[src/rtl/clock_time_ctrl.sv]
// Alarm clock mode/time-keeping controller.
// Owns HH:MM:SS time, HH:MM alarm, the set-mode FSM and the ring latch.
module clock_time_ctrl #(
  parameter int RING_SEC = 60,
  parameter int HOUR_MAX = 23
) (
  input  logic       clk,
  input  logic       rst,
  input  logic       tick,
  input  logic       btn_mode,
  input  logic       btn_inc,
  input  logic       alarm_en,
  output logic       run_en,
  output logic [4:0] hours,
  output logic [5:0] minutes,
  output logic [5:0] seconds,
  output logic [4:0] al_hours,
  output logic [5:0] al_minutes,
  output logic [2:0] mode,
  output logic       alarm_ring
);

  typedef enum logic [2:0] {
    RUN      = 3'd0,
    SET_HR   = 3'd1,
    SET_MIN  = 3'd2,
    SET_AHR  = 3'd3,
    SET_AMIN = 3'd4
  } mode_e;

  localparam logic [4:0] HMAX = 5'(HOUR_MAX);
  localparam logic [5:0] RLAST = 6'(RING_SEC - 1);

  mode_e      mode_q;
  logic [4:0] hours_q, al_hours_q;
  logic [5:0] minutes_q, seconds_q, al_minutes_q;
  logic       ring_q;
  logic [5:0] rcnt_q;

  logic       tk;
  logic       consume;
  logic       adv;
  logic       inc;
  logic       ring_hit;
  logic [5:0] sec_d;
  logic [5:0] min_d;
  logic [4:0] hr_d;

  // The prescaler only runs while the time fields are not being edited.
  assign run_en = !(mode_q == SET_HR || mode_q == SET_MIN);

  // Next time on a tick, button qualification and alarm match.
  always_comb begin
    tk      = tick & run_en;
    consume = ring_q & (btn_mode | btn_inc);
    adv     = btn_mode & ~consume;
    inc     = btn_inc & ~btn_mode & ~ring_q;
    sec_d   = seconds_q;
    min_d   = minutes_q;
    hr_d    = hours_q;
    if (seconds_q == 6'd59) begin
      sec_d = 6'd0;
      if (minutes_q == 6'd59) begin
        min_d = 6'd0;
        hr_d  = (hours_q == HMAX) ? 5'd0 : hours_q + 5'd1;
      end else begin
        min_d = minutes_q + 6'd1;
      end
    end else begin
      sec_d = seconds_q + 6'd1;
    end
    ring_hit = alarm_en & tk & (sec_d == 6'd0) &
               (min_d == al_minutes_q) & (hr_d == al_hours_q);
  end

  // Mode FSM: one step per accepted btn_mode, illegal codes fall to RUN.
  always_ff @(posedge clk or negedge rst) begin
    if (!rst) begin
      mode_q <= RUN;
    end else begin
      case (mode_q)
        RUN:      if (adv) mode_q <= SET_HR;
        SET_HR:   if (adv) mode_q <= SET_MIN;
        SET_MIN:  if (adv) mode_q <= SET_AHR;
        SET_AHR:  if (adv) mode_q <= SET_AMIN;
        SET_AMIN: if (adv) mode_q <= RUN;
        default:  mode_q <= RUN;
      endcase
    end
  end

  // Time and alarm registers: tick carries, btn_inc edits one field only.
  always_ff @(posedge clk or negedge rst) begin
    if (!rst) begin
      hours_q      <= 5'd0;
      minutes_q    <= 6'd0;
      seconds_q    <= 6'd0;
      al_hours_q   <= 5'd0;
      al_minutes_q <= 6'd0;
    end else begin
      if (tk) begin
        seconds_q <= sec_d;
        minutes_q <= min_d;
        hours_q   <= hr_d;
      end
      if (adv && mode_q == RUN) begin
        seconds_q <= 6'd0;
      end
      if (inc) begin
        case (mode_q)
          SET_HR:
            hours_q <= (hours_q == HMAX) ? 5'd0 : hours_q + 5'd1;
          SET_MIN:
            minutes_q <= (minutes_q == 6'd59) ? 6'd0 : minutes_q + 6'd1;
          SET_AHR:
            al_hours_q <= (al_hours_q == HMAX) ? 5'd0 : al_hours_q + 5'd1;
          SET_AMIN:
            al_minutes_q <= (al_minutes_q == 6'd59) ? 6'd0
                                                     : al_minutes_q + 6'd1;
          default: ;
        endcase
      end
    end
  end

  // Ring latch: set on an alarm match, cleared by button, disarm or timeout.
  always_ff @(posedge clk or negedge rst) begin
    if (!rst) begin
      ring_q <= 1'b0;
      rcnt_q <= 6'd0;
    end else if (!ring_q) begin
      if (ring_hit) begin
        ring_q <= 1'b1;
        rcnt_q <= 6'd0;
      end
    end else if (btn_mode || btn_inc || !alarm_en) begin
      ring_q <= 1'b0;
    end else if (tick) begin
      if (rcnt_q == RLAST) ring_q <= 1'b0;
      else                 rcnt_q <= rcnt_q + 6'd1;
    end
  end

  assign hours      = hours_q;
  assign minutes    = minutes_q;
  assign seconds    = seconds_q;
  assign al_hours   = al_hours_q;
  assign al_minutes = al_minutes_q;
  assign mode       = mode_q;
  assign alarm_ring = ring_q;

endmodule
[config.mk]
export PLATFORM = ihp-sg13g2
export DESIGN_NAME = clock_time_ctrl
export DESIGN_NICKNAME = d
export VERILOG_FILES = /design/src/rtl/clock_time_ctrl.sv
export SDC_FILE = /design/constraint.sdc
export NUM_CORES = 1
export LEC_CHECK = 0
export BUFFER_PORTS_ARGS = -buffer_cell sg13g2_buf_2
export CAP_MARGIN = 20
export CORE_ASPECT_RATIO = 1.1
export CORE_MARGIN = 35
export CORE_UTILIZATION = 50
export CTS_CLUSTER_SIZE = 6
export DETAILED_ROUTE_END_ITERATION = 6
export GPL_ROUTABILITY_DRIVEN = 0
export GPL_TIMING_DRIVEN = 0
export PLACE_DENSITY = 0.73
export RECOVER_POWER = 25
export REMOVE_ABC_BUFFERS = 1
export SLEW_MARGIN = 20
export SYNTH_ARGS = -nofsm -noshare
export SYNTH_HDL_FRONTEND = slang
export SYNTH_SLANG_ARGS = --single-unit
[constraint.sdc]
create_clock -name clk -period 1.6 [get_ports clk]
set_input_delay 0.32 -clock clk [delete_from_list [all_inputs] [get_ports clk]]
set_output_delay 0.32 -clock clk [all_outputs]
set_load 0.02 [all_outputs]
==> results of run 1 <==
## per-stage QoR
| stage | cells | hold WS (ns) | total power [mW] | cell area, um2 | utilization |
|---|---|---|---|---|---|
| 6_report | 389 | 0.280 | 3.63 | 5410 | 0.631 |
| 5_1_grt | 389 | 0.316 | 3.84 | 5410 | 0.631 |
| 4_1_cts | 376 | 0.287 | 3.61 | 5290 | 0.617 |
| 3_5_place_dp | 350 | 0.274 | 3.09 | 4880 | 0.570 |
| 3_3_place_gp | 324 | 0.294 | 3.00 | 4700 | 0.548 |
| 2_1_floorplan | 286 | 0.282 | 2.61 | 4350 | - |
## layout by cell type, fill, tap and decap left out, types with 2 or more instances in the layout
| cell | count |
|---|---|
| a21o_1 | 7 |
| a21oi_1 | 11 |
| a221oi_1 | 2 |
| a22oi_1 | 6 |
| and2_1 | 9 |
| and3_1 | 5 |
| buf_1 | 44 |
| buf_2 | 39 |
| buf_4 | 12 |
| buf_8 | 6 |
| dfrbpq_1 | 32 |
| dfrbpq_2 | 6 |
| inv_1 | 18 |
| mux2_1 | 7 |
| mux2_2 | 2 |
| nand2_1 | 23 |
| nand2b_1 | 9 |
| nand3_1 | 15 |
| nand3b_1 | 3 |
| nand4_1 | 10 |
| nor2_1 | 25 |
| nor2b_1 | 11 |
| nor3_1 | 12 |
| nor3_2 | 3 |
| nor4_1 | 4 |
| nor4_2 | 3 |
| o21ai_1 | 24 |
| or2_1 | 6 |
| or4_1 | 3 |
| xnor2_1 | 15 |
| xor2_1 | 11 |
## flip-flops by register name, summed over array words and instances, names as in the netlist
| name | flops |
|---|---|
| al_minutes | 6 |
| al_hours | 5 |
| alarm_ring | 1 |
| mode | 3 |
| rcnt_q | 6 |
| hours | 5 |
| seconds | 6 |
| minutes | 6 |
## cell type report
cell class,count,area [um2],share of cell area
Inverter,16,87.1,0.0161
Clock buffer,9,131,0.0242
Timing Repair Buffer,92,858,0.159
Clock inverter,2,10.9,0.00201
Sequential cell,38,1870,0.346
Multi-Input combinational cell,232,2450,0.453
## per-layer routing
metal	wire [um]	part of all wire	vias to the layer above	GRT usage
Metal5	0	0	-	0
Metal4	573	0.057	0	0.00130
Metal3	4160	0.42	87	0.0715
Metal2	5260	0.53	1108	0.128
Metal1	-	-	1250	-
## critical path, delay by kind of cell, from the launching register on
kind | cells | cell delay (ns)
AOI/OAI and AO/OA | 1 | 0.18
and+or+nand+nor | 6 | 0.92
buffers and inverters | 3 | 0.32
DFF | 1 | 0.20
## cell usage after synthesis
master / instances
nor2_1: 25
nor2b_1: 12
mux2_2: 2
buf_4: 4
and3_1: 5
dfrbpq_1: 38
o21ai_1: 24
and4_1: 1
nand3b_1: 3
a21oi_1: 11
a21o_1: 7
a221oi_1: 2
xor2_1: 11
or4_1: 3
nand2_1: 23
nand3_1: 15
mux2_1: 7
or2_1: 6
and2_1: 9
or3_2: 1
nand2b_1: 9
nand4_1: 10
nor3_1: 15
xnor2_1: 15
nor4_1: 6
inv_1: 16
or3_1: 1
a22oi_1: 6
buf_8: 4
nor4_2: 1
or4_2: 1
buf_1: 6
or2_2: 1
## cell families after synthesis
kind of cell / share of synthesized area
and+or+nand+nor: 0.298
buffers and inverters: 0.0623
xor gates and xnor gates: 0.0830
AOI/OAI and AO/OA: 0.110
muxes: 0.0367
DFF: 0.409
## worst max path at each step
stage                                 from                    end  slack (ns)  cells after the start
floorplan           seconds[5]$_DFFE_PN0P_   alarm_ring$_DFF_PN0_       -0.19                      7
global route        seconds[2]$_DFFE_PN0P_  rcnt_q[3]$_DFFE_PN0P_       -0.24                     10
CTS                 seconds[5]$_DFFE_PN0P_   alarm_ring$_DFF_PN0_       -0.04                      9
global placement    seconds[5]$_DFFE_PN0P_  rcnt_q[2]$_DFFE_PN0P_       -0.51                      7
detailed placement    minutes[0]$_DFF_PN0_  rcnt_q[2]$_DFFE_PN0P_       -0.64                      8
finish              seconds[2]$_DFFE_PN0P_   alarm_ring$_DFF_PN0_       -0.13                     10
## power groups by stage
| stage | combinational (mW) | sequential (mW) | clock, mW |
|---|---|---|---|
| floorplan | 0.600 | 2.01 | 0 |
| global placement | 1.06 | 1.94 | 0 |
| detailed placement | 1.26 | 1.83 | 0 |
| CTS | 1.35 | 1.82 | 0.441 |
| global route | 1.51 | 1.85 | 0.480 |
| finish | 1.38 | 1.82 | 0.430 |
## repair_timing
| item | 4_1_cts | 5_1_grt |
|---|---|---|
| pin swaps | 11 | 9 |
| resized for setup | 26 | 7 |
| setup buffers | 15 | 13 |
| endpoints found under the setup margin | 14 | 14 |
==> results.md, run 1 <==
- Worst-Skew Late Latency: 0.23 ns
- Pwr dens: 671 nW/um2
- Logic gate share of total power: 0.380
- Clock transition at path regs: 0.04 ns
- Slew Limit Fails: 0
- DRT Pass-1 Iters: 4
- Clk buf depth: 2
- Die H: 170 um
- Top cells by area, synth: dfrbpq_1, xnor2_1, o21ai_1
- Yosys warns: 1
- Number of fill cells: 455
- Worst VDD drop: 4.45 mV
- TritonCTS buffer count: 9
- Sequential Power Share: 0.502
- Grt ovf: 0
- Final hold viol count: 0
- CTS tree: done
- Post-cts hold buffer count: 0
- Final setup vio count: 9
- Largest net degree at the start of global routing: 9
- Post-Route WL: approximately 10000 um
- First-pass GRT wire length: approximately 15,000 um
- ANT cells: 0
- Worst setup SP type: register
- Netlist cell types: 33
- Vias in the first global route: about 2,300
- Worst path arrival time: 1.85 ns
- Tot GR Track Use: 0.0485
- Clock power share: 0.118
- Power Internal: 2.45 mW
- Reg-to-reg slack, setup: -0.13 ns
- Initial Utilization: 0.530
- Synth area leader: dfrbpq_1
- CTS root buffer: buf_4
- Synthesis-stage register bit count: 38
- Top-area cell type share of the netlist area: 0.409
- Post-route setup slack: -0.133 ns
- CP max stage cell: or4_1
- Delay of the slowest cell on the worst path: 0.21 ns
- Max-fanout violation count: 0
- Slew Limit Headroom: 0.891
- Sequential element share of the synthesized area: 0.409
- Psw: 1.18 mW
- WHS Path Cells: 1
- Initial antenna violation count: 0
- Area growth, synth to finish: 19.0%
- # rows: 25
- Pre-CTS WS: -0.640 ns
- Share of cells above drive strength 1: 0.193
- I/O pins: 39
- Critical path endpoint category: register
- Failing checks: setup timing
- FF-to-FF End: alarm_ring$_DFF_PN0_
- Max Cap Viol: 0
- DR vias: 2,445
- Cells on worst reg2reg path: 10
- Setup TNS Final: -0.982 ns
- Max Clock Skew: approximately 0.0076 ns
- CTS H-tree depth: 3
- Die X: between 150 and 200 um
- Drt via density: around 6.3
- RSZ-0062 raised after global routing: yes
- Tmin final: 1.73 ns
- Sw frac: 0.325
- CP max FO: 7
- Drc violations: 0
- Clock Sinks: 38
- I/O Buffers: 38
- Post-detail-place hpwl: 7320 um
- Outcome: finished with violations
- Core area: 8570 um2
- Wire length per cell: roughly 26 um
- Max Clk Rate: 0.577 GHz
- Syn_area_per_cell: 15.2 um2
- Pleak: approximately 220 nW
- Die area: around 27,000 um2
- 1st-iter DRT viols: 140
- CP required: 1.71 ns
- Antenna Nets Post-Route: 0
- WHS Endpoint: minutes[4]$_DFF_PN0_
- R2r startpoint: seconds[2]$_DFFE_PN0P_
- Final net count: approximately 400
- Tap Count: 0
- CP cell instances: buf_8 > nand3b_1 > buf_2 > or4_1 > a221oi_1 > nand4_1 > or4_1 > nor4_2 > buf_8 > or2_1
- Synthesized area: 4550 um2
- Cell count after synthesis: 300
- Min-delay src: minutes[4]$_DFF_PN0_
- Period utilisation layout: 1.08
- Tightest Pin Transition: 0.274 ns
- Hold/Removal Path Class: reg2reg
- CP Class: reg2reg
Note: power is estimated with default switching activity, not from simulation.
==> inputs of run 2 (changes only) <==
==> constraint.sdc (replaced) <==
create_clock -name clk -period 1.6 [get_ports clk]
set_input_delay 0.32 -clock clk [delete_from_list [all_inputs] [get_ports clk]]
set_output_delay 0.32 -clock clk [all_outputs]
set_load 0.1 [all_outputs]
==> results.md, run 2 (synthesis gave the netlist of run 1 again) <==
- Outcome: finished with violations
- Failing checks: setup timing
- Max-fanout violation count: 0
- Max Clock Skew: around 0.0076 ns
- Initial Utilization: 0.530
- Final net count: 395
- Metal4 routed WL: a little over 500 um
- Max Cap Viol: 0
- Area growth, synth to finish: 19.2%
- CTS H-tree depth: 3
- Post-detail-place hpwl: 7320 um
- Slew Limit Headroom: 0.831
- DR vias: between 2,000 and 2,500
- Die H: 170 um
- DRT Pass-1 Iters: 4
- Core area: approximately 8600 um2
- Die area: 27,400 um2
- Leading cell types in the layout, fill and taps excluded: buf_2, buf_1, dfrbpq_1
- Worst setup SP type: register
- Initial antenna violation count: 0
- CP required: 1.71 ns
- CP max FO: 7
- CTS root buffer: buf_4
- Cells after DPL: 350
- Pleak: 225 nW
- Max Clk Rate: 0.574 GHz
- TritonCTS buffer count: 9
- I/O Buffers: 38
- Layout Cells excl Fill: 389
- Clock transition at path regs: 0.04 ns
- Drt via density: about 6.3
- Clk buf depth: 2
- Antenna Nets Post-Route: 0
- Metal3 wire length: 4200 um
- Final setup vio count: 9
- Vias in the first global route: 2,282
- RSZ-0062 raised after global routing: yes
- Critical path endpoint category: register
- Metal2 wire length: 5270 um
- Tmin final: 1.74 ns
- Grt ovf: 0
- Tap Count: 0
- Number of fill cells: 453
- # rows: 25
- Slew Limit Fails: 0
- 1st-iter DRT viols: around 130
- Final hold viol count: 0
- Worst-Skew Late Latency: 0.23 ns
- Tot GR Track Use: 0.0485
- Drc violations: 0
- Pwr dens: 814 nW/um2
- I/O pins: 39
- Worst path arrival time: 1.85 ns
- Commonest non-fill, non-tap cell in the layout: buf_2
- Share of cells above drive strength 1: 0.206
- Post-Route WL: 9980 um
- Clock Sinks: 38
- Hold WS: 0.283 ns
- Die X: about 160 um
- CTS tree: done
- Wire length per cell: approximately 26 um
- Largest net degree at the start of global routing: 9
- Post-route setup slack: -0.141 ns
- ANT cells: 0
- CP Class: reg2reg
- Worst VDD drop: 9.13 mV
- Hold/Removal Path Class: reg2reg
- Period utilisation layout: 1.09
- First-pass GRT wire length: 15,100 um
- Tightest Pin Transition: 0.424 ns
## run 2: changes by cell type in the layout (fill, tap and decap cells not counted)
cell	change
buf_1	-5
buf_2	+5
## run 2: repair_timing
item                       in CTS  in global routing
pin swaps                      11                  9
hold buffers                    0                  0
gates resized for setup        26                  7
setup buffers                  15                 13
setup endpoints to repair      14                 14
## run 2: layout make-up
type | count | area [um2] | share of cell area
Clock buffer | 9 | 131 | 0.0241
Clock inverter | 2 | 10.9 | 0.00201
Inverter | 16 | 87.1 | 0.0161
Multi-Input combinational cell | 232 | 2450 | 0.452
Sequential cell | 38 | 1870 | 0.346
Timing Repair Buffer | 92 | 867 | 0.160
## run 2: worst max-delay path, stage by stage (launching register included)
cell and delay (ns):
dfrbpq_2 0.20, buf_8 0.07, nand3b_1 0.13, buf_2 0.12, or4_1 0.21, a221oi_1 0.19, nand4_1 0.14, or4_1 0.19
nor4_2 0.19, buf_8 0.13, or2_1 0.07
## run 2: path summary, 6_finish.rpt
kind	depth (start not counted)	slack [ns]	from	end
worst max-delay path	10	-0.14	seconds[2]$_DFFE_PN0P_	alarm_ring$_DFF_PN0_
worst min-delay path	1	0.28	minutes[4]$_DFF_PN0_	minutes[4]$_DFF_PN0_
worst max register to register	10	-0.14	seconds[2]$_DFFE_PN0P_	alarm_ring$_DFF_PN0_
worst min register to register	1	0.28	minutes[4]$_DFF_PN0_	minutes[4]$_DFF_PN0_
max in group asynchronous	4	0.64	rst	mode[2]$_DFFE_PN0P_
min in group asynchronous	2	0.40	rst	minutes[3]$_DFF_PN0_
## run 2: power by group
| part | switching, mW | internal (mW) | total, mW |
|---|---|---|---|
| clock network | 0.219 | 0.210 | 0.429 |
| logic | 1.53 | 0.623 | 2.16 |
| registers | 0.192 | 1.63 | 1.82 |
## run 2: stage by stage
stage	worst slack (ns)	setup TNS, ns	area (um2)	power (mW)	utilization
6_report	-0.141	-1.05	5420	4.41	0.632
5_1_grt	-0.242	-2.15	5420	4.61	0.632
3_5_place_dp	-0.640	-5.00	4880	3.86	0.570
2_1_floorplan	-0.525	-5.39	4350	3.39	-
3_3_place_gp	-0.505	-4.18	4700	3.77	0.548
4_1_cts	-0.0423	-0.338	5290	4.38	0.617
## run 2: layer usage
layer,vias up,share of wire,global-route usage
Metal5,-,0,0
Metal3,83,0.42,0.0715
Metal2,1119,0.53,0.128
Metal4,0,0.051,0.00130
Metal1,1249,-,-
